**src/rtl/led_spi_pkg.sv**
```systemverilog
// rtl/led_spi_pkg.sv - shared frame constants, FSM state type and status word builder
package led_spi_pkg;

   localparam logic [7:0] HDR_BYTE   = 8'hAA;
   localparam logic [7:0] CMD_INDEX  = 8'h10;
   localparam logic [7:0] CMD_VSYNC  = 8'hF0;
   localparam logic [2:0] REG_LAST   = 3'd4;
   localparam int         CMD_BITS   = 16;
   localparam int         REG_BITS   = 64;
   localparam int         ROW_BITS   = 400;
   localparam logic [7:0] STATUS_TAG = 8'h5A;

   typedef enum logic [1:0] {
      HDR,
      PAYLOAD,
      ROW,
      DISCARD
   } state_t;

   // Status word shifted out on miso, MSB first, once per frame
   function automatic logic [63:0] status_word(input logic       cfg_done,
                                               input logic [15:0] rows,
                                               input logic [7:0]  errs);
      return {STATUS_TAG, 7'd0, cfg_done, rows, errs, 24'd0};
   endfunction

endpackage

```
**src/rtl/spi_edge_sync.sv**
```systemverilog
// rtl/spi_edge_sync.sv - two-flop synchronizer for sclk/mosi with sclk edge pulses
module spi_edge_sync (
   input  logic clk,
   input  logic rst_n,
   input  logic i_sclk,
   input  logic i_data,
   output logic o_rise,
   output logic o_fall,
   output logic o_data
);

   logic [2:0] r_sclk_sync;
   logic [1:0] r_data_sync;

   // Bring sclk and mosi into the clk domain; the third sclk stage is the edge reference
   always_ff @(posedge clk) begin
      if (!rst_n) begin
         r_sclk_sync <= '0;
         r_data_sync <= '0;
      end else begin
         r_sclk_sync <= {r_sclk_sync[1:0], i_sclk};
         r_data_sync <= {r_data_sync[0], i_data};
      end
   end

   assign o_rise = r_sclk_sync[1] & ~r_sclk_sync[2];
   assign o_fall = ~r_sclk_sync[1] & r_sclk_sync[2];
   assign o_data = r_data_sync[1];

endmodule

```
**src/rtl/led_spi_receiver.sv**
```systemverilog
// rtl/led_spi_receiver.sv - SPI frame receiver for LED index/vsync/register/row traffic
module led_spi_receiver
   import led_spi_pkg::*;
#(
   parameter int IDLE_TIMEOUT = 64,
   parameter int ROWS         = 256
) (
   input  logic         clk,
   input  logic         rst_n,
   input  logic         sclk,
   input  logic         mosi,
   output logic         miso,
   output logic         index_pulse,
   output logic         vsync_pulse,
   output logic         reg_we,
   output logic [2:0]   reg_addr,
   output logic [47:0]  reg_data,
   output logic         row_valid,
   output logic [399:0] row_data,
   output logic [7:0]   row_idx,
   output logic         frame_err
);

   localparam int            IW       = $clog2(IDLE_TIMEOUT + 1);
   localparam logic [IW-1:0] IDLE_MAX = IW'(IDLE_TIMEOUT);
   localparam logic [7:0]    ROW_LAST = 8'(ROWS - 1);

   logic                w_rise;
   logic                w_fall;
   logic                w_bit;
   logic                w_timeout;
   logic [ROW_BITS-1:0] w_sr_next;
   logic [15:0]         w_hdr;

   logic [IW-1:0]       r_idle;
   state_t              r_state;
   logic [8:0]          r_bit_cnt;
   logic [ROW_BITS-1:0] r_sr;
   logic [2:0]          r_cmd;
   logic [7:0]          r_row_cnt;
   logic                r_config_done;
   logic [15:0]         r_rows_rcvd;
   logic [7:0]          r_err_cnt;
   logic [63:0]         r_status;

   spi_edge_sync u_sclk_sync (
      .clk    (clk),
      .rst_n  (rst_n),
      .i_sclk (sclk),
      .i_data (mosi),
      .o_rise (w_rise),
      .o_fall (w_fall),
      .o_data (w_bit)
   );

   // The shift register already holds the incoming bit when a frame boundary is decoded
   assign w_sr_next = {r_sr[ROW_BITS-2:0], w_bit};
   assign w_hdr     = w_sr_next[15:0];
   // Single-cycle event on the cycle the idle counter reaches its limit
   assign w_timeout = ~(w_rise | w_fall) & (r_idle == IDLE_MAX - 1'b1);

   // Idle counter: cleared by any sclk edge, saturates at the timeout value
   always_ff @(posedge clk) begin
      if (!rst_n) begin
         r_idle <= '0;
      end else if (w_rise | w_fall) begin
         r_idle <= '0;
      end else if (r_idle != IDLE_MAX) begin
         r_idle <= r_idle + 1'b1;
      end
   end

   // Error and row statistics reported through the miso status word
   always_ff @(posedge clk) begin
      if (!rst_n) begin
         r_err_cnt   <= '0;
         r_rows_rcvd <= '0;
      end else begin
         if (frame_err && r_err_cnt != 8'hFF) begin
            r_err_cnt <= r_err_cnt + 8'd1;
         end
         if (row_valid) begin
            r_rows_rcvd <= r_rows_rcvd + 16'd1;
         end
      end
   end

   // Frame FSM: bit assembly, header decode, payload/row capture and registered strobes
   always_ff @(posedge clk) begin
      if (!rst_n) begin
         r_state       <= HDR;
         r_bit_cnt     <= '0;
         r_sr          <= '0;
         r_cmd         <= '0;
         r_row_cnt     <= '0;
         r_config_done <= 1'b0;
         r_status      <= '0;
         miso          <= 1'b0;
         index_pulse   <= 1'b0;
         vsync_pulse   <= 1'b0;
         reg_we        <= 1'b0;
         reg_addr      <= '0;
         reg_data      <= '0;
         row_valid     <= 1'b0;
         row_data      <= '0;
         row_idx       <= '0;
         frame_err     <= 1'b0;
      end else begin
         index_pulse <= 1'b0;
         vsync_pulse <= 1'b0;
         reg_we      <= 1'b0;
         row_valid   <= 1'b0;
         frame_err   <= 1'b0;

         // Readback data moves on the falling edge so the master sees it stable at the rise
         if (w_fall) begin
            miso     <= r_status[63];
            r_status <= {r_status[62:0], 1'b0};
         end

         if (w_rise) begin
            r_sr      <= w_sr_next;
            r_bit_cnt <= r_bit_cnt + 9'd1;
            if (r_bit_cnt == '0) begin
               r_status <= status_word(r_config_done, r_rows_rcvd, r_err_cnt);
            end
            case (r_state)
               HDR: begin
                  if (r_bit_cnt == 9'(CMD_BITS - 1)) begin
                     if (w_hdr[15:8] != HDR_BYTE) begin
                        frame_err <= 1'b1;
                        r_bit_cnt <= '0;
                        r_state   <= DISCARD;
                     end else if (w_hdr[7:0] == CMD_INDEX) begin
                        index_pulse   <= 1'b1;
                        r_config_done <= 1'b0;
                        r_bit_cnt     <= '0;
                     end else if (w_hdr[7:0] == CMD_VSYNC) begin
                        vsync_pulse <= 1'b1;
                        r_row_cnt   <= '0;
                        r_bit_cnt   <= '0;
                        if (r_config_done) begin
                           r_state <= ROW;
                        end else begin
                           frame_err <= 1'b1;
                        end
                     end else if (w_hdr[7:0] <= {5'd0, REG_LAST}) begin
                        // Bit count keeps running: header plus payload is one 64-bit frame
                        r_cmd   <= w_hdr[2:0];
                        r_state <= PAYLOAD;
                     end else begin
                        frame_err <= 1'b1;
                        r_bit_cnt <= '0;
                        r_state   <= DISCARD;
                     end
                  end
               end
               PAYLOAD: begin
                  if (r_bit_cnt == 9'(REG_BITS - 1)) begin
                     reg_we    <= 1'b1;
                     reg_addr  <= r_cmd;
                     reg_data  <= w_sr_next[47:0];
                     r_bit_cnt <= '0;
                     r_state   <= HDR;
                     if (r_cmd == REG_LAST) begin
                        r_config_done <= 1'b1;
                     end
                  end
               end
               ROW: begin
                  if (r_bit_cnt == 9'(ROW_BITS - 1)) begin
                     row_valid <= 1'b1;
                     row_data  <= w_sr_next;
                     row_idx   <= r_row_cnt;
                     r_bit_cnt <= '0;
                     if (r_row_cnt == ROW_LAST) begin
                        r_row_cnt <= '0;
                        r_state   <= HDR;
                     end else begin
                        r_row_cnt <= r_row_cnt + 8'd1;
                     end
                  end
               end
               DISCARD: begin
                  r_bit_cnt <= '0;
               end
               default: begin
                  r_state <= HDR;
               end
            endcase
         end else if (w_timeout) begin
            // DISCARD always leaves quietly; elsewhere only a partial frame is an error
            if (r_state == DISCARD) begin
               r_state <= HDR;
            end else if (r_bit_cnt != '0) begin
               r_bit_cnt <= '0;
               frame_err <= 1'b1;
               if (r_state == PAYLOAD) begin
                  r_state <= HDR;
               end
            end
         end
      end
   end

endmodule

```
**config.mk**
```make
export PLATFORM = ihp-sg13g2
export DESIGN_NAME = led_spi_receiver
export DESIGN_NICKNAME = d
export VERILOG_FILES = /design/src/rtl/led_spi_pkg.sv /design/src/rtl/spi_edge_sync.sv /design/src/rtl/led_spi_receiver.sv
export SDC_FILE = /design/constraint.sdc
export NUM_CORES = 2
export LEC_CHECK = 0
export BUFFER_PORTS_ARGS = -buffer_cell sg13g2_buf_4
export CAP_MARGIN = 10
export CORE_AREA = 20 20 390 393
export CTS_BUF_LIST = sg13g2_buf_4 sg13g2_buf_8
export CTS_CLUSTER_SIZE = 7
export DETAILED_ROUTE_END_ITERATION = 8
export DIE_AREA = 0 0 410 413
export PLACE_DENSITY = 0.92
export SLEW_MARGIN = 15
export SYNTH_ARGS = -nofsm -noshare
export SYNTH_HDL_FRONTEND = slang
export SYNTH_SLANG_ARGS = --single-unit
```
**constraint.sdc**
```tcl
create_clock -name clk -period 1.8 [get_ports clk]
set_clock_uncertainty 0.15 [all_clocks]
set_input_delay 0.18 -clock clk [delete_from_list [all_inputs] [get_ports clk]]
set_output_delay 0.18 -clock clk [all_outputs]
set_load 0.1 [all_outputs]
```
**ihp-sg13g2_excerpts/config.mk**
```make
# Some lines of ihp-sg13g2/config.mk
# A value set with ?= is a default, which the design's own settings replace.
export DONT_USE_CELLS += \
sg13g2_lgcp_1 \
sg13g2_sighold \
sg13g2_slgcp_1 \
sg13g2_dfrbp_2
export CORE_MARGIN ?= 17.5
export PLACE_DENSITY ?= 0.65
export MIN_ROUTING_LAYER    ?= Metal2
export MAX_ROUTING_LAYER    ?= Metal5
```
**ihp-sg13g2_excerpts/tech.lef**
```lef
# Some lines of ihp-sg13g2/lef/sg13g2_tech.lef
LAYER Metal2
  TYPE ROUTING ;
  DIRECTION VERTICAL ;
  PITCH 0.48 ;
  WIDTH 0.20 ;
END Metal2
LAYER Metal3
  TYPE ROUTING ;
  DIRECTION HORIZONTAL ;
  PITCH 0.42 ;
  WIDTH 0.20 ;
END Metal3
LAYER Metal4
  TYPE ROUTING ;
  DIRECTION VERTICAL ;
  PITCH 0.48 ;
  WIDTH 0.20 ;
END Metal4
LAYER Metal5
  TYPE ROUTING ;
  DIRECTION HORIZONTAL ;
  PITCH 0.42 ;
  WIDTH 0.20 ;
END Metal5
# Some lines of ihp-sg13g2/lef/sg13g2_stdcell.lef
SITE CoreSite
  CLASS CORE ;
  SIZE 0.48 BY 3.78 ;
END CoreSite
```
**ihp-sg13g2_excerpts/setRC.tcl**
```tcl
# Some lines of ihp-sg13g2/setRC.tcl
# Resistance in kohm and capacitance in pF, per um of wire. Final timing uses extracted values instead.
set_layer_rc -layer Metal2 -resistance 2.53519E-03 -capacitance 1.69121E-04
set_layer_rc -layer Metal3 -resistance 1.54329E-03 -capacitance 1.82832E-04
set_layer_rc -layer Metal4 -resistance 6.31424E-04 -capacitance 1.66454E-04
set_layer_rc -layer Metal5 -resistance 6.84051E-04 -capacitance 8.57431E-05
set_wire_rc -signal -resistance 2.07259E-03 -capacitance 1.73072E-04
set_wire_rc -clock -resistance 2.48603E-03 -capacitance 1.44812E-04
```
**ihp-sg13g2_excerpts/cells.lib**
```liberty
/* Parts of the Liberty data used for synthesis and timing (excerpt, values as in the source). It
   holds, for a selection of cell families, the type with the most instances after synthesis. It
   also covers part of the worst setup path after synthesis. Some of that path's arcs have their
   delay table, in full. Of an arc's conditions, only those that set its delay on the path are kept.
   The other tables are samples, cut to their first index points. Other cells, attributes and tables
   are omitted. */
/* ihp-sg13g2/lib/sg13g2_stdcell_typ_1p20V_25C.lib */
library (sg13g2_stdcell_typ_1p20V_25C) {
  delay_model : table_lookup;
  capacitive_load_unit (1,pf);
  leakage_power_unit : "1pW";
  time_unit : "1ns";
  voltage_unit : "1V";
  input_threshold_pct_fall : 50;
  input_threshold_pct_rise : 50;
  nom_temperature : 25;
  nom_voltage : 1.2;
  output_threshold_pct_fall : 50;
  output_threshold_pct_rise : 50;
  slew_lower_threshold_pct_fall : 20;
  slew_lower_threshold_pct_rise : 20;
  slew_upper_threshold_pct_fall : 80;
  slew_upper_threshold_pct_rise : 80;
  operating_conditions (sg13g2_stdcell_typ_1p20V_25C) {
    process : 1;
    temperature : 25;
    voltage : 1.2;
  }
  lu_table_template (TIMING_DELAY_7x7ds1) {
    variable_1 : input_net_transition;
    variable_2 : total_output_net_capacitance;
  }
  power_lut_template (passive_POWER_7x1ds1) {
    variable_1 : input_transition_time;
  }
  cell (sg13g2_a21oi_1) {
    area : 9.072;
    cell_leakage_power : 114.477;
    pin (Y) {
      direction : "output";
      function : "!((A1*A2)+B1)";
    }
    pin (A1) {
      direction : "input";
      capacitance : 0.00301392;
    }
    pin (A2) {
      direction : "input";
      capacitance : 0.00304949;
    }
    pin (B1) {
      direction : "input";
      capacitance : 0.00287829;
    }
  }
  cell (sg13g2_and2_1) {
    area : 9.072;
    cell_leakage_power : 137.61;
    pin (X) {
      direction : "output";
      function : "(A*B)";
    }
    pin (A) {
      direction : "input";
      capacitance : 0.00254256;
    }
    pin (B) {
      direction : "input";
      capacitance : 0.00253612;
    }
  }
  cell (sg13g2_and4_1) {
    area : 14.5152;
    pin (X) {
      direction : "output";
      function : "(A*B*C*D)";
      timing () {
        related_pin : "A";
        timing_sense : positive_unate;
        timing_type : combinational;
        cell_rise (TIMING_DELAY_7x7ds1) {
          index_1 ("0.0186, 0.0966, 0.174, 0.3294, 0.6408, 1.263, 2.5074");
          index_2 ("0.001, 0.0234, 0.039, 0.0648, 0.108, 0.18, 0.3");
          values ( \
            "0.113783, 0.19665, 0.242218, 0.314731, 0.434768, 0.634549, 0.966897", \
            "0.14386, 0.227413, 0.2729, 0.345443, 0.465448, 0.665044, 0.997441", \
            "0.168425, 0.252895, 0.298685, 0.371451, 0.491633, 0.691146, 1.02355", \
            "0.205512, 0.291996, 0.338017, 0.410977, 0.531537, 0.730977, 1.06367", \
            "0.258575, 0.351427, 0.397371, 0.469836, 0.589715, 0.788515, 1.12142", \
            "0.332953, 0.439785, 0.486001, 0.559043, 0.678693, 0.87797, 1.20978", \
            "0.438103, 0.566954, 0.618976, 0.693217, 0.813993, 1.01386, 1.3455" \
          );
        }
      }
    }
    pin (A) {
      direction : "input";
      capacitance : 0.00236977;
    }
    pin (B) {
      direction : "input";
      capacitance : 0.00249579;
    }
    pin (C) {
      direction : "input";
      capacitance : 0.00249119;
    }
    pin (D) {
      direction : "input";
      capacitance : 0.00249915;
    }
  }
  cell (sg13g2_buf_2) {
    area : 9.072;
    pin (X) {
      direction : "output";
      function : "A";
      timing () {
        related_pin : "A";
        timing_sense : positive_unate;
        timing_type : combinational;
        cell_fall (TIMING_DELAY_7x7ds1) {
          index_1 ("0.0186, 0.0966, 0.174, 0.3294, 0.6408, 1.263, 2.5074");
          index_2 ("0.001, 0.0468, 0.078, 0.1296, 0.216, 0.36, 0.6");
          values ( \
            "0.0610477, 0.122568, 0.157706, 0.215185, 0.311077, 0.470558, 0.736255", \
            "0.0973287, 0.160149, 0.195372, 0.252816, 0.348678, 0.508213, 0.773823", \
            "0.121182, 0.185907, 0.221283, 0.278717, 0.374545, 0.533945, 0.799671", \
            "0.154834, 0.224317, 0.259635, 0.317004, 0.4127, 0.572011, 0.837483", \
            "0.200369, 0.278554, 0.314848, 0.371552, 0.466412, 0.625818, 0.890958", \
            "0.25536, 0.348347, 0.386094, 0.442896, 0.537948, 0.696205, 0.961124", \
            "0.323575, 0.436744, 0.478766, 0.539276, 0.635419, 0.794093, 1.05872" \
          );
        }
      }
    }
    pin (A) {
      direction : "input";
      capacitance : 0.00261926;
    }
  }
  cell (sg13g2_dfrbpq_1) {
    area : 48.9888;
    cell_leakage_power : 510.516;
    pin (Q) {
      direction : "output";
      function : "IQ";
    }
    pin (CLK) {
      direction : "input";
      capacitance : 0.00276968;
      internal_power () {
        rise_power (passive_POWER_7x1ds1) {
          index_1 ("0.0186, 0.0966");
          values ( \
            "0.0110468, 0.0106605" \
          );
        }
      }
    }
    pin (D) {
      direction : "input";
      capacitance : 0.00141962;
    }
    pin (RESET_B) {
      direction : "input";
      capacitance : 0.00508666;
    }
    ff (IQ,IQN) {
      clear : "RESET_B'";
      clocked_on : "CLK";
      next_state : "D";
    }
  }
  cell (sg13g2_mux2_1) {
    area : 18.144;
    cell_leakage_power : 246.339;
    pin (X) {
      direction : "output";
      function : "(!S*A0)+(S*A1)";
    }
    pin (A0) {
      direction : "input";
      capacitance : 0.00278055;
    }
    pin (A1) {
      direction : "input";
      capacitance : 0.00288461;
    }
    pin (S) {
      direction : "input";
      capacitance : 0.00505031;
    }
  }
  cell (sg13g2_nand2_1) {
    area : 7.2576;
    cell_leakage_power : 81.2456;
    pin (Y) {
      direction : "output";
      function : "!(A*B)";
    }
    pin (A) {
      direction : "input";
      capacitance : 0.00288593;
    }
    pin (B) {
      direction : "input";
      capacitance : 0.00297812;
    }
  }
  cell (sg13g2_xnor2_1) {
    area : 14.5152;
    pin (Y) {
      direction : "output";
      function : "!(A^B)";
      timing () {
        related_pin : "B";
        timing_sense : positive_unate;
        timing_type : combinational;
        when : "A";
        cell_fall (TIMING_DELAY_7x7ds1) {
          index_1 ("0.0186, 0.0966, 0.174, 0.3294, 0.6408, 1.263, 2.5074");
          index_2 ("0.001, 0.0234, 0.039, 0.0648, 0.108, 0.18, 0.3");
          values ( \
            "0.0719399, 0.16319, 0.226812, 0.332832, 0.510714, 0.807499, 1.30246", \
            "0.103958, 0.197621, 0.261463, 0.36738, 0.544958, 0.841922, 1.3369", \
            "0.124748, 0.219568, 0.283388, 0.389361, 0.566959, 0.863857, 1.35867", \
            "0.154555, 0.252014, 0.315671, 0.421833, 0.598694, 0.895938, 1.39053", \
            "0.19492, 0.296388, 0.360298, 0.466335, 0.643191, 0.939194, 1.43381", \
            "0.244924, 0.354675, 0.419307, 0.524735, 0.701758, 0.997893, 1.49123", \
            "0.304219, 0.432399, 0.497355, 0.60497, 0.782212, 1.07803, 1.5721" \
          );
        }
      }
    }
    pin (A) {
      direction : "input";
      capacitance : 0.00562179;
    }
    pin (B) {
      direction : "input";
      capacitance : 0.00508831;
    }
  }
}
```
# Use of the excerpt's cells after synthesis
# synth_cell_usage
cell	count	total_area_um2
nand2_1	1230	8926.8
dfrbpq_1	987	48351.9
a21oi_1	636	5769.8
and2_1	322	2921.2
mux2_1	315	5715.4
buf_2	78	707.6
xnor2_1	15	217.7
and4_1	6	87.1
other types (27)	523	4899.6
total	4112	77597.2

# Worst setup path after synthesis, arc by arc
# OpenSTA, ideal clock, no wires.
# synth_path_start
path_type	flip-flop to flip-flop
launch_clk_at_ns	0.0000
# synth_path_arcs
cell	arc	edges	input_transition_ns	fanout	output_load_pF	arc_delay_ns	t_out_ns
dfrbpq_1	CLK to Q	rise to rise	0.0000	5	0.1138	0.4634	0.4634
and4_1	A to X	rise to rise	0.4658	1	0.0027	0.2354	0.6988
buf_2	A to X	rise to rise	0.0499	4	0.0144	0.0918	0.7906
nand4_1	D to Y	rise to fall	0.0422	1	0.0026	0.1033	0.8939
buf_2	A to X	fall to fall	0.0760	3	0.0163	0.1086	1.0025
nor3_2	B to Y	fall to rise	0.0394	5	0.0176	0.1457	1.1482
nand4_1	C to Y	rise to fall	0.1537	1	0.0051	0.1522	1.3005
xnor2_1	B to Y	fall to fall	0.1029	1	0.0025	0.1119	1.4124
and2_1	B to X	fall to fall	0.0382	1	0.0014	0.0716	1.4839
# synth_path_end
arrival_ns	1.4839
t_required_ns	1.5328
slack_ns	0.0489

==> flow_metrics.py <==
metrics = {
    "final_layout": {
        "final_cells": 5914,
        "finalNetCount": 5904,
        "drive_gt1_frac": 0.135,
        "diodes": 0,
        "area_growth_pct": 25.5,
        "fin_util": 0.719,
    },
    "clock_tree": {
        "clock_path_buffers": 4,
        "cts-root-buf": "buf_8",
        "cts_made_buffers": 191,
        "tritoncts": "done",
        "cts.sinks": 987,
        "htreeDepth": 5,
        "clk-insertion-delay-late_ns": 0.46,
        "clkSlewWorstSetupHoldPaths_ns": 0.04,
    },
    "critical_path": {
        "cp_slowest_cell": "a21oi_1",
        "crit_path_start_kind": "register",
        "crit_required_ns": 1.93,
        "path_delay_family": "simple AND/OR/NAND/NOR gates",
        "critical_path_class": "register to register",
        "critical-path-max-stage-delay_ns": 0.22,
        "critPathMaxFanout": 6,
        "path_cells": "nand4_1, nor3_2, and3_2, buf_8, buf_2, buf_1, nand2_1, a21oi_1",
        "crit_buf_inv": 3,
        "end_kind": "register",
        "cp.arrival_ns": 1.94,
    },
    "pwr": {
        "peakVddDrop_mv": 18.6,
        "pwr_density_cell_mw_per_mm2": 459,
        "leakagePower_nw": 3100,
    },
    "place": {
        "port_buffers": 468,
        "globalplace.congestion": 0.576,
        "dp.cells": 5697,
        "dp_hpwl_um": 122000,
        "pre_cts_slack_ns": -0.0299,
    },
    "floorplan": {
        "coreArea_sq_mm": 0.136,
        "dieArea_sq_mm": 0.169,
        "pin_count": 469,
        "fp.dieH_um": 413,
        "die_w_um": 410,
        "initial_core_util": 0.573,
        "row_count": 97,
        "n_tap_cell": 0,
    },
    "yosys": {
        "avgSynthCellArea_sq_um": 18.9,
        "synth_top_area_share": 0.623,
        "synthFlopType": "dfrbpq_1",
        "yosysUniqueCellTypes": 35,
        "synth_seq_cells": 987,
        "netlist_instances": 4112,
        "yosys.area.top_type": "dfrbpq_1",
        "synth_seq_area_share": 0.623,
        "yosysWarnings": 1,
        "synth_area_leaders": "dfrbpq_1 62%, nand2_1 12%, a21oi_1 7.4%",
        "syn-cell-area_sq_mm": 0.0776,
    },
    "hold_path": {
        "holdCritPathClass": "register to register",
    },
    "timing": {
        "hold_violations": 0,
        "min_period_over_period": 1.00,
        "setup_viol": 1,
        "finalSetupTns_ns": -0.00589,
        "worst_slack_ns": -0.00589,
        "timing.fmax_mhz": 554,
        "hold_ws_ns": 0.110,
        "tightest_slew_ns": 0.324,
        "min_period_ns": 1.81,
        "slew_violations": 0,
        "fanout_violations": 1,
        "relSlewSlack": 0.871,
    },
    "drt": {
        "first_iter_violations": 2124,
        "wl_per_cell_um": 27.4,
        "via_count": 33110,
        "wl_metal2_um": 90900,
        "wirelength_um": 162000,
        "wl_metal4_um": 6530,
        "drc_errors": 0,
        "drt-pass1-iter-count": 5,
        "wl_metal3_um": 64800,
        "vias_per_cell": 5.60,
        "drtAntennaViolNets": 0,
    },
    "run": {
        "cap_violations": 0,
    },
    "grt": {
        "grt_pass1_vias": 32962,
        "antenna_found_initial": 0,
        "grt_pass1_wl_um": 244000,
        "grt_overflow": 0,
        "grt_util_all_layers": 0.120,
        "grt_max_degree": 17,
    },
    "status": {
        "status": "finished, violations left",
        "violations": "max-fanout violations, negative setup slack",
    },
}
==> metal layers <==
| metal | track usage | vias to the layer above | part of all wire |
|---|---|---|---|
| Metal3 | 0.172 | 1051 | 0.40 |
| Metal5 | 0 | - | 0.00030 |
| Metal4 | 0.00367 | 2 | 0.040 |
| Metal2 | 0.318 | 15142 | 0.56 |
| Metal1 | - | 16915 | - |
==> report_power, final <==
part           internal, mW  switching [mW]
clock network          8.38            5.83
logic                 0.143           0.694
registers              29.7          0.0100
==> logic make-up after synthesis <==
group / Yosys count / share of synthesized area
other: 1 / 0.0000935
muxes: 315 / 0.0737
buffers and inverters: 382 / 0.0437
DFF: 987 / 0.623
and+or+nand+nor: 1703 / 0.172
AOI/OAI and AO/OA: 695 / 0.0825
xor gates and xnor gates: 29 / 0.00542
==> final cells by class <==
type / instances / area [sq um]
tie cells: 987 / 7160
flip-flops and latches: 987 / 48400
inverters: 25 / 136
fillers: 5446 / 38100
multi-input cells: 2742 / 25900
repair buffers: 966 / 11000
clock buffers: 205 / 4840
clock inverters: 2 / 18.1
==> sequential cells by signal, summed over array words and instances, names as in the netlist, 2 cells and up <==
register and cells:
r_sr 399, row_data 400, r_bit_cnt 9, r_row_cnt 8, u_sclk_sync.r_data_sync 2, r_err_cnt 8, reg_data 48, reg_addr 3
r_status 64, u_sclk_sync.r_sclk_sync 3, r_idle 7, r_cmd 3, row_idx 8, r_state 2, r_rows_rcvd 16
==> stage by stage <==
| stage | area (sq um) | power [mW] |
|---|---|---|
| floorplan | 84800 | 30.5 |
| detailed placement | 92400 | 30.7 |
| CTS | 97300 | 44.7 |
| global route | 97400 | 45.7 |
| finish | 97400 | 44.8 |
| global placement | 92400 | 30.7 |
==> Yosys cell counts, drive strengths merged, types with 15 or more instances <==
master	instances
dfrbpq	987
inv	25
and2	322
o21ai	23
nand3	24
xnor2	15
nor2	54
nand2	1232
buf	357
mux2	315
a21oi	637
a22oi	28
==> worst paths after layout <==
kind | startpoint | end | slack (ns) | depth (start not counted)
hold reg to reg | u_sclk_sync.r_data_sync[0]$_SDFF_PN0_ | u_sclk_sync.r_data_sync[1]$_SDFF_PN0_ | 0.11 | 1
hold / removal | u_sclk_sync.r_data_sync[0]$_SDFF_PN0_ | u_sclk_sync.r_data_sync[1]$_SDFF_PN0_ | 0.11 | 1
setup / recovery | r_bit_cnt[2]$_SDFFE_PN0P_ | row_data[377]$_SDFFE_PN0P_ | -0.006 | 8
setup reg to reg | r_bit_cnt[2]$_SDFFE_PN0P_ | row_data[377]$_SDFFE_PN0P_ | -0.006 | 8
==> layout by cell type (no fill, tap or decap), types with 2 or more instances in the layout <==
| master | n |
|---|---|
| xnor2_1 | 15 |
| nand2_2 | 2 |
| and4_1 | 5 |
| nand4_1 | 14 |
| xor2_1 | 14 |
| nand3_1 | 24 |
| nor2b_1 | 7 |
| nand2b_1 | 5 |
| nor2_1 | 52 |
| buf_1 | 387 |
| nor4_2 | 2 |
| dlygate4sd3_1 | 3 |
| a21oi_1 | 636 |
| nand3b_1 | 4 |
| and2_1 | 322 |
| inv_1 | 25 |
| or2_1 | 3 |
| and3_1 | 6 |
| buf_2 | 62 |
| or4_1 | 3 |
| nor3_1 | 6 |
| a22oi_1 | 28 |
| nor3_2 | 4 |
| buf_8 | 220 |
| a221oi_1 | 7 |
| nor2_2 | 2 |
| nand2_1 | 1230 |
| dfrbpq_1 | 983 |
| o21ai_1 | 23 |
| mux2_1 | 315 |
| tiehi | 987 |
| nor4_1 | 7 |
| dfrbpq_2 | 4 |
| or3_1 | 2 |
| buf_4 | 498 |
==> timing repair <==
item,CTS,global route
setup buffers,1,6
hold buffers,3,0
pin swaps,3,3
endpoints found under the setup margin,27,341
resized for setup,3,30
hold endpoints to repair,21,0
(Power assumes the default switching activity.)
